[src/rtl/keypad_pkg.sv]
// Shared keypad definitions: keycode constants, debounce and sweep-result enums.
// The calculator datapath imports the same keycode constants.
package keypad_pkg;

    localparam int NUM_ROWS = 5;
    localparam int NUM_COLS = 4;

    localparam logic [4:0] KC_PLUS       = 5'b00001;
    localparam logic [4:0] KC_TIMES      = 5'b00010;
    localparam logic [4:0] KC_EQUALS     = 5'b00011;
    localparam logic [4:0] KC_CA         = 5'b00100;
    localparam int         KC_DIGIT_FLAG = 4;

    typedef enum logic [1:0] {
        IDLE,
        PRESS,
        HELD,
        RELEASE
    } dbState_e;

    typedef enum logic [1:0] {
        NONE,
        ONE,
        MULTI
    } sweepResult_e;

    // Rows 0..3 carry hex digits 4r+c; row 4 carries the function keys.
    function automatic logic [4:0] keyCodeOf(input logic [2:0] row, input logic [1:0] col);
        logic [4:0] kc;
        kc = {1'b1, row[1:0], col};
        if (row == 3'd4) begin
            case (col)
                2'd0:    kc = KC_PLUS;
                2'd1:    kc = KC_TIMES;
                2'd2:    kc = KC_EQUALS;
                default: kc = KC_CA;
            endcase
        end
        return kc;
    endfunction

endpackage

[src/rtl/keypad_sweep.sv]
// Column scanner: synchronizes the rows, rotates the column drive and classifies
// each full 4-column sweep as NONE, ONE(code) or MULTI.
module keypad_sweep
    import keypad_pkg::*;
#(
    parameter int SETTLE_CYCLES = 50
) (
    input  logic         clk,
    input  logic         rst_n,
    input  logic [4:0]   row_n,
    output logic [3:0]   col_n,
    output logic         sweep_done,
    output sweepResult_e result,
    output logic [4:0]   code
);

    localparam int SW = (SETTLE_CYCLES > 1) ? $clog2(SETTLE_CYCLES) : 1;

    logic [4:0]    rowMeta_q, rowSync_q;
    logic [1:0]    colIdx_q, colIdx_d;
    logic [SW-1:0] settleCnt_q, settleCnt_d;
    logic [1:0]    hits_q, hits_d;
    logic [4:0]    codeCap_q, codeCap_d;
    logic          sweepDone_q, sweepDone_d;
    sweepResult_e  result_q, result_d;
    logic [4:0]    codeOut_q, codeOut_d;

    logic          lastCycle;
    logic [4:0]    rowLow;
    logic [2:0]    colHits;
    logic [2:0]    sumHits;
    logic [1:0]    nextHits;
    logic [4:0]    colCode;
    logic          firstHit;

    assign col_n      = ~(4'b0001 << colIdx_q);
    assign sweep_done = sweepDone_q;
    assign result     = result_q;
    assign code       = codeOut_q;

    assign lastCycle = (settleCnt_q == SW'(SETTLE_CYCLES - 1));
    assign rowLow    = ~rowSync_q;

    always_comb begin
        colHits = '0;
        colCode = '0;
        for (int r = NUM_ROWS - 1; r >= 0; r--) begin
            colHits = colHits + 3'(rowLow[r]);
            if (rowLow[r]) begin
                colCode = keyCodeOf(3'(r), colIdx_q);
            end
        end
    end

    // Hit count saturates at 2: anything beyond "more than one key" is irrelevant.
    assign sumHits  = {1'b0, hits_q} + colHits;
    assign nextHits = (sumHits >= 3'd2) ? 2'd2 : sumHits[1:0];
    assign firstHit = (colHits == 3'd1) && (hits_q == 2'd0);

    always_comb begin
        settleCnt_d = settleCnt_q + 1'b1;
        colIdx_d    = colIdx_q;
        hits_d      = hits_q;
        codeCap_d   = codeCap_q;
        sweepDone_d = 1'b0;
        result_d    = result_q;
        codeOut_d   = codeOut_q;
        if (lastCycle) begin
            settleCnt_d = '0;
            colIdx_d    = colIdx_q + 2'd1;
            hits_d      = nextHits;
            if (firstHit) begin
                codeCap_d = colCode;
            end
            if (colIdx_q == 2'd3) begin
                sweepDone_d = 1'b1;
                hits_d      = '0;
                codeOut_d   = firstHit ? colCode : codeCap_q;
                case (nextHits)
                    2'd0:    result_d = NONE;
                    2'd1:    result_d = ONE;
                    default: result_d = MULTI;
                endcase
            end
        end
    end

    always_ff @(posedge clk or negedge rst_n) begin
        if (!rst_n) begin
            rowMeta_q   <= '1;
            rowSync_q   <= '1;
            colIdx_q    <= '0;
            settleCnt_q <= '0;
            hits_q      <= '0;
            codeCap_q   <= '0;
            sweepDone_q <= 1'b0;
            result_q    <= NONE;
            codeOut_q   <= '0;
        end else begin
            rowMeta_q   <= row_n;
            rowSync_q   <= rowMeta_q;
            colIdx_q    <= colIdx_d;
            settleCnt_q <= settleCnt_d;
            hits_q      <= hits_d;
            codeCap_q   <= codeCap_d;
            sweepDone_q <= sweepDone_d;
            result_q    <= result_d;
            codeOut_q   <= codeOut_d;
        end
    end

endmodule

[src/rtl/keypad_encoder.sv]
// Keypad encoder top: debounces the per-sweep result and emits a one-cycle
// newkey pulse with a held keycode for each accepted press.
module keypad_encoder
    import keypad_pkg::*;
#(
    parameter int SETTLE_CYCLES  = 50,
    parameter int DEBOUNCE_SCANS = 250
) (
    input  logic       clk,
    input  logic       rst_n,
    input  logic [4:0] row_n,
    output logic [3:0] col_n,
    output logic       newkey,
    output logic [4:0] keycode
);

    localparam int CW          = $clog2(DEBOUNCE_SCANS + 1);
    localparam bit SINGLE_SCAN = (DEBOUNCE_SCANS == 1);

    logic         sweepDone;
    sweepResult_e sweepResult;
    logic [4:0]   sweepCode;

    dbState_e     state_q, state_d;
    logic [CW-1:0] cnt_q, cnt_d;
    logic [4:0]   cand_q, cand_d;
    logic         newkey_q, newkey_d;
    logic [4:0]   keycode_q, keycode_d;

    logic [CW-1:0] cntInc;
    logic          cntFull;

    keypad_sweep #(
        .SETTLE_CYCLES(SETTLE_CYCLES)
    ) u_sweep (
        .clk       (clk),
        .rst_n     (rst_n),
        .row_n     (row_n),
        .col_n     (col_n),
        .sweep_done(sweepDone),
        .result    (sweepResult),
        .code      (sweepCode)
    );

    assign cntInc  = cnt_q + 1'b1;
    assign cntFull = (cntInc == CW'(DEBOUNCE_SCANS));

    // The FSM only advances on sweep boundaries, so cnt counts whole sweeps.
    always_comb begin
        state_d   = state_q;
        cnt_d     = cnt_q;
        cand_d    = cand_q;
        newkey_d  = 1'b0;
        keycode_d = keycode_q;
        if (sweepDone) begin
            case (state_q)
                IDLE: begin
                    if (sweepResult == ONE) begin
                        cand_d = sweepCode;
                        cnt_d  = CW'(1);
                        if (SINGLE_SCAN) begin
                            keycode_d = sweepCode;
                            newkey_d  = 1'b1;
                            state_d   = HELD;
                        end else begin
                            state_d = PRESS;
                        end
                    end
                end
                PRESS: begin
                    if (sweepResult == ONE) begin
                        if (sweepCode == cand_q) begin
                            cnt_d = cntInc;
                            if (cntFull) begin
                                keycode_d = cand_q;
                                newkey_d  = 1'b1;
                                state_d   = HELD;
                            end
                        end else begin
                            cand_d = sweepCode;
                            cnt_d  = CW'(1);
                        end
                    end else begin
                        state_d = IDLE;
                    end
                end
                HELD: begin
                    if (sweepResult == NONE) begin
                        cnt_d   = CW'(1);
                        state_d = SINGLE_SCAN ? IDLE : RELEASE;
                    end
                end
                RELEASE: begin
                    if (sweepResult == NONE) begin
                        cnt_d = cntInc;
                        if (cntFull) begin
                            state_d = IDLE;
                        end
                    end else begin
                        state_d = HELD;
                    end
                end
                default: state_d = IDLE;
            endcase
        end
    end

    always_ff @(posedge clk or negedge rst_n) begin
        if (!rst_n) begin
            state_q   <= IDLE;
            cnt_q     <= '0;
            cand_q    <= '0;
            newkey_q  <= 1'b0;
            keycode_q <= '0;
        end else begin
            state_q   <= state_d;
            cnt_q     <= cnt_d;
            cand_q    <= cand_d;
            newkey_q  <= newkey_d;
            keycode_q <= keycode_d;
        end
    end

    assign newkey  = newkey_q;
    assign keycode = keycode_q;

endmodule

[config.mk]
export PLATFORM = ihp-sg13g2
export DESIGN_NAME = keypad_encoder
export DESIGN_NICKNAME = d
export VERILOG_FILES = /design/src/rtl/keypad_pkg.sv /design/src/rtl/keypad_sweep.sv /design/src/rtl/keypad_encoder.sv
export SDC_FILE = /design/constraint.sdc
export NUM_CORES = 1
export LEC_CHECK = 0
export BUFFER_PORTS_ARGS = -buffer_cell sg13g2_buf_2
export CORE_MARGIN = 30
export CORE_UTILIZATION = 53
export CTS_CLUSTER_DIAMETER = 50
export CTS_CLUSTER_SIZE = 5
export DETAILED_ROUTE_END_ITERATION = 6
export PLACE_DENSITY = 0.77
export SYNTH_ARGS = -nofsm -noshare
export SYNTH_HDL_FRONTEND = slang
export SYNTH_SLANG_ARGS = --single-unit
[constraint.sdc]
create_clock -name clk -period 1.4 [get_ports clk]
set_input_delay 0.07 -clock clk [delete_from_list [all_inputs] [get_ports clk]]
set_output_delay 0.07 -clock clk [all_outputs]
set_load 0.02 [all_outputs]
### Yosys cells after proc, flatten, opt, wreduce, memory -nomap -nowiden

Cells that the tools add are included.

* register bits: 54
* word-level logic and storage cells: 94
* input port bits: 7

* reduce and logical (&&, ||, !) cells: 12
* $lt $le $gt $ge: 1
* equality and inequality tests: 20
* multiplexer cells: 36
* bitwise operators: 2
* add/sub/neg operators: 8
* shift operators: 1

Operator list (count)
* two-way mux 5 bit: 8
* two-way mux 8 bit: 5
* one-hot mux 8 bit (4 select lines): 1
* two-way mux 2 bit: 9
* AND reduction 5 bit: 3
* logical NOT 2 bit: 5
* != test 2 bit (second input constant): 5
* one-hot mux 5 bit (2 select lines): 1
* adder 3 x 1 -> 3 bit: 3
* != test 3 bit (second input constant): 3
* one-hot mux 3 bit (3 select lines): 1
* adder 8 x 1 -> 8 bit (second input constant): 1
* equality test 2 x 1 -> 1 bit (second input constant): 4
* equality test 2 bit (second input constant): 4
* equality test 8 bit (second input constant): 1
* one-hot mux 2 bit (4 select lines): 1
* two-way mux 1 bit: 7
* adder 6 x 1 -> 6 bit (second input constant): 1
* equality test 6 bit (second input constant): 1
* two-way mux 6 bit: 1
* AND reduction 6 bit: 1
* equality test 5 bit: 1
* inverter 5 bit: 1
* inverter 4 bit: 1
* 11 further kinds: 11

### Depth between registers and ports, before layout

Gate-level depths: netlist of run 1.

* depth in word-level cells: 10
* depth in mapped cells: 7
* gate-level depth less buffers: 6

### Cells and area by module

From an unflattened synthesis of run 1, not the netlist that was laid out.

* cell total of the unflattened synthesis: 269
* area, all modules: 4953.1 µm²

Modules (own cells, without submodules)
* keypad_sweep: area each 2962.8 µm², times used 1, seq. area each 1616.6 µm², cells an instance 165
* keypad_encoder: area each 1990.4 µm², times used 1, seq. area each 1028.8 µm², cells an instance 104

### Worst setup path before layout of run 1

No wires, ideal clock.

* kind: flip-flop to flip-flop
* start: register u_sweep.rowSync_q[1]
* end: register u_sweep.codeOut_q[4], in the netlist u_sweep.code[4]
* library setup time: 0.122 ns
* setup slack: 0.082 ns
* clock period less this slack: 1.318 ns
* arrival time: 1.196 ns
* required time: 1.278 ns
* stages on the path, launching flop included: 8
* path through: dfrbpq_1 > buf_8 > xor2_1 > xnor2_1 > xnor2_1 > nor4_2 > mux2_1 > mux2_1

* word-level cells in the longest chain between the ends: 6

Ends and longest elaborated chain
* from (decl): RTL line keypad_sweep.sv:19 `logic [4:0] rowMeta_q, rowSync_q;`
* from (signal assigned): RTL line keypad_sweep.sv:101 `rowSync_q <= rowMeta_q;`
* inverter 5 bit (*): RTL line keypad_sweep.sv:42 `assign rowLow = ~rowSync_q;`
* adder 3 x 1 -> 3 bit (2 in a row): RTL line keypad_sweep.sv:48 `colHits = colHits + 3'(rowLow[r]);`
* equality test 3 x 1 -> 1 bit: RTL line keypad_sweep.sv:58 `assign firstHit = (colHits == 3'd1) && (hits_q == 2'd0);`
* logical AND 1 bit: RTL line keypad_sweep.sv:58
* two-way mux 5 bit (*)
* to (signal assigned): RTL line keypad_sweep.sv:108 `codeOut_q <= codeOut_d;`
* to (decl): RTL line keypad_sweep.sv:26 `logic [4:0] codeOut_q, codeOut_d;`

Every way passes the cells marked *; elsewhere a longest branch is shown, timed or not.
A chain may end at the register's enable or synchronous reset.

### Final worst setup path of run 1

* start: register u_sweep.rowSync_q[1]
* end: register u_sweep.result_q[0], in the netlist u_sweep.result[0]

* word-level cells in the longest chain between the ends: 8

Ends and longest elaborated chain
* inverter 5 bit (*): RTL line keypad_sweep.sv:42
* adder 3 x 1 -> 3 bit (*) (2 in a row): RTL line keypad_sweep.sv:48
* adder 2 x 3 -> 3 bit (*): RTL line keypad_sweep.sv:56 `assign sumHits = {1'b0, hits_q} + colHits;`
* greater-or-equal comparator 3 x 2 -> 1 bit: RTL line keypad_sweep.sv:57 `assign nextHits = (sumHits >= 3'd2) ? 2'd2 : sumHits[1:0];`
* two-way mux 2 bit (*): RTL line keypad_sweep.sv:57
* equality test 2 x 1 -> 1 bit or logical NOT 2 bit (tied branches): RTL line keypad_sweep.sv:79 `case (nextHits)`
* one-hot mux 2 bit (2 select lines) (*): RTL line keypad_sweep.sv:79
* to (signal assigned): RTL line keypad_sweep.sv:107 `result_q <= result_d;`
* to (decl): RTL line keypad_sweep.sv:25 `sweepResult_e result_q, result_d;`

Marks and branches as above.

==> results of run 1 <==
power by group:
part           switching (mW)  internal, mW
sequential            0.00527          2.08
clock                   0.303         0.241
combinational          0.0747        0.0717
total                   0.383          2.39
metrics by stage:
stage               instance area [µm²]  setup TNS, ps
floorplan                          4721              0
global placement                   4999              0
detailed placement                 4999              0
CTS                                5225              0
global route                       5269         -1.395
finish                             5269              0
flip-flops by register name, summed over array words and instances (netlist names):
signal               count
cnt_q                    8
u_sweep.codeCap_q        5
cand_q                   5
u_sweep.rowMeta_q        5
state_q                  2
u_sweep.colIdx_q         2
keycode                  5
u_sweep.result           2
u_sweep.hits_q           2
u_sweep.sweep_done       1
newkey                   1
u_sweep.settleCnt_q      6
u_sweep.rowSync_q        5
u_sweep.code             5
how the worst max path moves through the flow:
stage,end,slack [ps],depth (start not counted)
after floorplan,u_sweep.code[4],80,7
after global placement,u_sweep.result[0],60,8
after detailed placement,u_sweep.hits_q[0],9,8
after CTS,u_sweep.result[0],10,7
after global routing,u_sweep.result[0],-1,8
final,u_sweep.result[0],50,7
routing by layer:
metal	up-vias	track usage (%)	wire length [µm]
Metal5	-	0	14
Metal4	3	0	143
Metal3	42	6.371	2862
Metal2	777	10.01	3682
Metal1	985	-	-
cells by family (layout without fill, tap and decap cells):
group	Yosys count	after routing
simple gates	82	82
xor+xnor	21	21
mux	26	26
flops	54	54
compound gates	32	32
buf+inv	27	84
worst reg2reg max path: cells and delay by family, from the launching register on:
family | cells | stage delay (ps)
and+or+nand+nor | 3 | 540
AOI/OAI and AO/OA | 3 | 390
DFF | 1 | 190
buffers and inverters | 1 | 110
layout make-up:
cell class	instances	area, µm²	area share [%]
sequential	54	2649	50.28
clock buffer	9	130.6	2.479
clock inverter	2	10.89	0.2066
timing repair buffer	53	489.9	9.298
inverter	20	108.9	2.066
multi-input combinational	161	1880	35.67
placed cells by master, fill, tap and decap left out, types with 4 or more instances in the layout:
cell            n
nand2_1        14
buf_1          26
dlygate4sd3_1   5
a221oi_1        4
nor2_1         19
or2_1           4
buf_2          20
buf_4          10
mux2_1         26
xnor2_1        13
o21ai_1        13
nand3_1         6
nand2b_1        8
and2_1          4
nor3_1          7
inv_1          22
nand4_1         5
xor2_1          8
dfrbpq_1       52
a22oi_1         4
a21oi_1         7
repair_timing:
item,in CTS,in global routing
hold endpoints to repair,5,0
hold buffers,5,0
endpoints found under the setup margin,2,9
resized for setup,2,9
pin swaps,0,5
setup buffers,0,1
==> results.toml, run 1 <==
[power]
leakage_nw = 236.5
power_density_nw_per_um2 = 526.5
peakVddDrop_mv = 4.585
power_mw = 2.774

[timing]
hold_viol_final = 0
clock-skew-final_ps = 5.900
period_needed_ps = 1350
finalCritPeriodShare_pct = 96.46
max_slew_margin_pct = 87.81
setup_ws_ps = 49.52
worst_pin_slew_ps = 305.7
fmax_mhz = 740.5
slew_violations = 0
hold_slack_ps = 75.90
drv_fanout = 0
setup_violations = 0

[synth]
syn_area_per_cell_um2 = 19.51
yosys_most_used_dff = "dfrbpq_1"
synth_comb_area_leader = "simple AND/OR/NAND/NOR gates"
synth_top_area_cell = "dfrbpq_1"
synthMuxAreaShare_pct = 9.993
synth_xor_area_share_pct = 6.457
synth_cell_types = 30
synth_warnings = 1
synth_top_area_share_pct = 56.04
synth_compound_area_share_pct = 7.107
synthTopCellsByCount = "dfrbpq_1 (54), mux2_1 (26), inv_1 (20)"
synth.most_common_cell = "dfrbpq_1"
ys_seq_area_share_pct = 56.04
syn_inst = 242
synthesis.area_um2 = 4721
ys_ff_latch = 54
synthSimpleGateAreaFrac_pct = 16.10
yosys-top-cells-area = "dfrbpq_1 (56%), mux2_1 (10%), xnor2_1 (4.0%)"
synth_nets = 249

[final_layout]
nFillCells = 417
stdcell_count = 299
drive_gt1_share_pct = 12.71
area_delta_synth_final_pct = 11.61
insertedDiodeCount = 0
fin_nets = 306
fin_util_pct = 61.73

[cts]
tritoncts = "done"
htreeDepth = 3
cts_sinks = 54
numCtsBuffers = 9
clkTransAtPathRegs_ps = 50
clk_latency_ps = 230
cts_root_buf = "buf_4"
max-clock-path-buffers = 2

[routing]
drt.antenna.violating_nets = 0
drt-initial-drc-count = 90
num_vias = 1807
drt-wirelength-per-cell_um = 22.42
first_pass_iters = 4
via_per_inst = 6.043
drcViolationCount = 0
routed_wl_mm = 6.703

[setup_path]
arrival_ps = 1460
reg2reg_depth = 7
crit_slowest_cell = "or4_1"
worstSetupEndpointType = "flip-flop"
cp-start-kind = "flip-flop"
crit_buf_inv = 1
path_delay_family = "simple AND/OR/NAND/NOR gates"
crit_fanout = 8
crit_type = "reg2reg"
critPathRequiredTime_ps = 1510
r2r_start = "u_sweep.rowSync_q[1]"
crit_chain = "buf_2 -> and4_1 -> nor3_1 -> a21oi_1 -> or4_1 -> a221oi_1 -> a21o_1"
max_stage_delay_ps = 270
rrSetupSlack_ps = 50
r2r_end = "u_sweep.result[0]"
crit_start = "u_sweep.rowSync_q[1]"

[min_path]
hold_path_class = "in2async"

[global_route]
grt_pass1_vias = 1848
track_usage_pct = 3.994
grt_pass1_wl_mm = 11.02
grt_overflow = 0
antenna_found_initial = 0
grt_max_degree = 9

[die]
taps = 0
io_pins = 17
die_h_um = 154.4
die_w_um = 154.4
rows = 24
initial_utilization_pct = 55.31
fp.dieArea_um2 = 23830
core_area_um2 = 8535

[placement]
dp_slack_ps = 8.927
gp_congestion = 0.4857
dp_cells = 282
port-buffer-count = 16
dp_hpwl_mm = 5.156

[run_status]
outcome = "completed"

[run]
cap_viol_max_count = 0
No activity file was read; power rests on OpenSTA's default activity.
==> run 2, diff against run 1 <==
MAX_ROUTING_LAYER = Metal4   (was not set)
SLEW_MARGIN = 5   (was not set)
==> run 2 against run 1 <==
Effect of this change: sequential power about the same; largest cell class unchanged; die area stayed put; first-iteration DRC count down 14%; combinational power is essentially flat; fmax shrank 0.58%; critical path depth stayed put; final cell count unchanged; worst hold slack gained 6.2 ps; cell area did not move.
==> results.toml, run 2 (same netlist as run 1, synthesis figures left out) <==
[placement]
gp_congestion = 0.5975
dp_hpwl_mm = 5.156
post_dp_cell_area_um2 = 4999
port-buffer-count = 16

[global_route]
grt_pass1_wl_mm = 11.06
track_usage_pct = 5.547
antenna_found_initial = 0
grt_pass1_vias = 1850
grt_max_degree = 9
grt_overflow = 0

[final_layout]
layout_commonest_cell = "dfrbpq_1"
insertedDiodeCount = 0
final_cell_mix = "dfrbpq_1 (52), mux2_1 (26), buf_1 (26), inv_1 (22), buf_2 (20)"
drive_gt1_share_pct = 12.71
regMostFlops = "cnt_q"
reg.largest.list = "cnt_q (8), u_sweep.settleCnt_q (6)"
largest_reg_flops = 8
fin_nets = 306
design_area_um2 = 5269
area_delta_synth_final_pct = 11.61

[run_status]
outcome = "completed"

[cts]
numCtsBuffers = 9
htreeDepth = 3
tritoncts = "done"
clkTransAtPathRegs_ps = 50
max-clock-path-buffers = 2
clk_latency_ps = 230
cts_root_buf = "buf_4"
cts_sinks = 54

[timing]
slew_violations = 0
worst_pin_slew_ps = 298.0
setup_violations = 0
max_slew_margin_pct = 88.12
fmax_mhz = 736.2
period_needed_ps = 1358
finalCritPeriodShare_pct = 97.02
fin_tns_setup_ps = 0
hold_viol_final = 0
clock-skew-final_ps = 6.974
drv_fanout = 0

[power]
leakage_nw = 236.5
power_density_nw_per_um2 = 526.4
peakVddDrop_mv = 4.587

[min_path]
hold_path_class = "in2async"

[setup_path]
arrival_ps = 1470
crit_fanout = 8
r2r_end = "u_sweep.result[0]"
worstSetupEndpointType = "flip-flop"
rrSetupSlack_ps = 40
cp-start-kind = "flip-flop"
crit_type = "reg2reg"
critPathRequiredTime_ps = 1510
reg2reg_depth = 7
r2r_start = "u_sweep.rowSync_q[1]"

[die]
die_w_um = 154.4
die_h_um = 154.4
taps = 0
core_area_um2 = 8535
fp.dieArea_um2 = 23830
rows = 24
io_pins = 17
initial_utilization_pct = 55.31

[run]
cap_viol_max_count = 0

[routing]
drt-initial-drc-count = 77
drcViolationCount = 0
num_vias = 1797
via_per_inst = 6.010
routed_wl_mm = 6.714
first_pass_iters = 4
drt.antenna.violating_nets = 0
drt-wirelength-per-cell_um = 22.45
[run 2: cell counts in the layout (fill, tap and decap cells not counted)]
No cell type changed its count.
[run 2: worst max path at each step]
| stage | cells past startpoint | slack [ps] | endpoint | from |
|---|---|---|---|---|
| floorplan | 7 | 80 | u_sweep.code[4] | u_sweep.rowSync_q[1] |
| global placement | 8 | 60 | u_sweep.result[0] | u_sweep.rowSync_q[4] |
| detailed placement | 8 | 9 | u_sweep.hits_q[0] | u_sweep.rowSync_q[4] |
| CTS | 7 | 10 | u_sweep.result[0] | u_sweep.rowSync_q[1] |
| global route | 8 | -1 | u_sweep.result[0] | u_sweep.rowSync_q[4] |
| finish | 7 | 40 | u_sweep.result[0] | u_sweep.rowSync_q[1] |
[run 2: repair_timing]
item / CTS / global route
setup buffers: 0 / 1
gates resized for setup: 2 / 9
hold endpoints to repair: 5 / 0
hold buffers: 5 / 0
pin swaps: 0 / 5
setup endpoints to repair: 2 / 9
cloned: 0 / 0
[run 2: critical path, stage by stage, from the launching register on]
cell	delay, ps
dfrbpq_1	190
buf_2	110
and4_1	130
nor3_1	140
a21oi_1	120
or4_1	280
a221oi_1	180
a21o_1	100
[run 2: where the power goes]
part	internal (mW)	switching, mW
logic	0.0717	0.0749
clock network	0.241	0.302
registers	2.08	0.00524
total	2.39	0.382
[run 2: layout make-up]
cell class,count,area (µm²)
fillers,417,3266
repair buffers,53,489.9
clock buffers,9,130.6
flip-flops and latches,54,2649
clock inverters,2,10.89
multi-input cells,161,1880
inverters,20,108.9
[run 2: through the flow]
stage | power, mW | utilization (%) | std cells | setup slack [ps] | hold WS [ps]
2_1_floorplan | 2.199 | - | 242 | 82.02 | 120.8
3_3_place_gp | 2.237 | 58.57 | 282 | 64.38 | 177.6
3_5_place_dp | 2.241 | 58.57 | 282 | 8.927 | 179.4
4_1_cts | 2.791 | 61.22 | 298 | 10.34 | 66.93
5_1_grt | 2.859 | 61.73 | 299 | -1.397 | 62.10
6_report | 2.774 | 61.73 | 299 | 41.67 | 82.12
[run 2: per-layer routing]
layer	routed length, µm	GRT usage, %	up-vias
Metal5	0	-	-
Metal1	-	-	984
Metal3	2890	6.356	28
Metal2	3711	10.05	785
Metal4	112	0	0
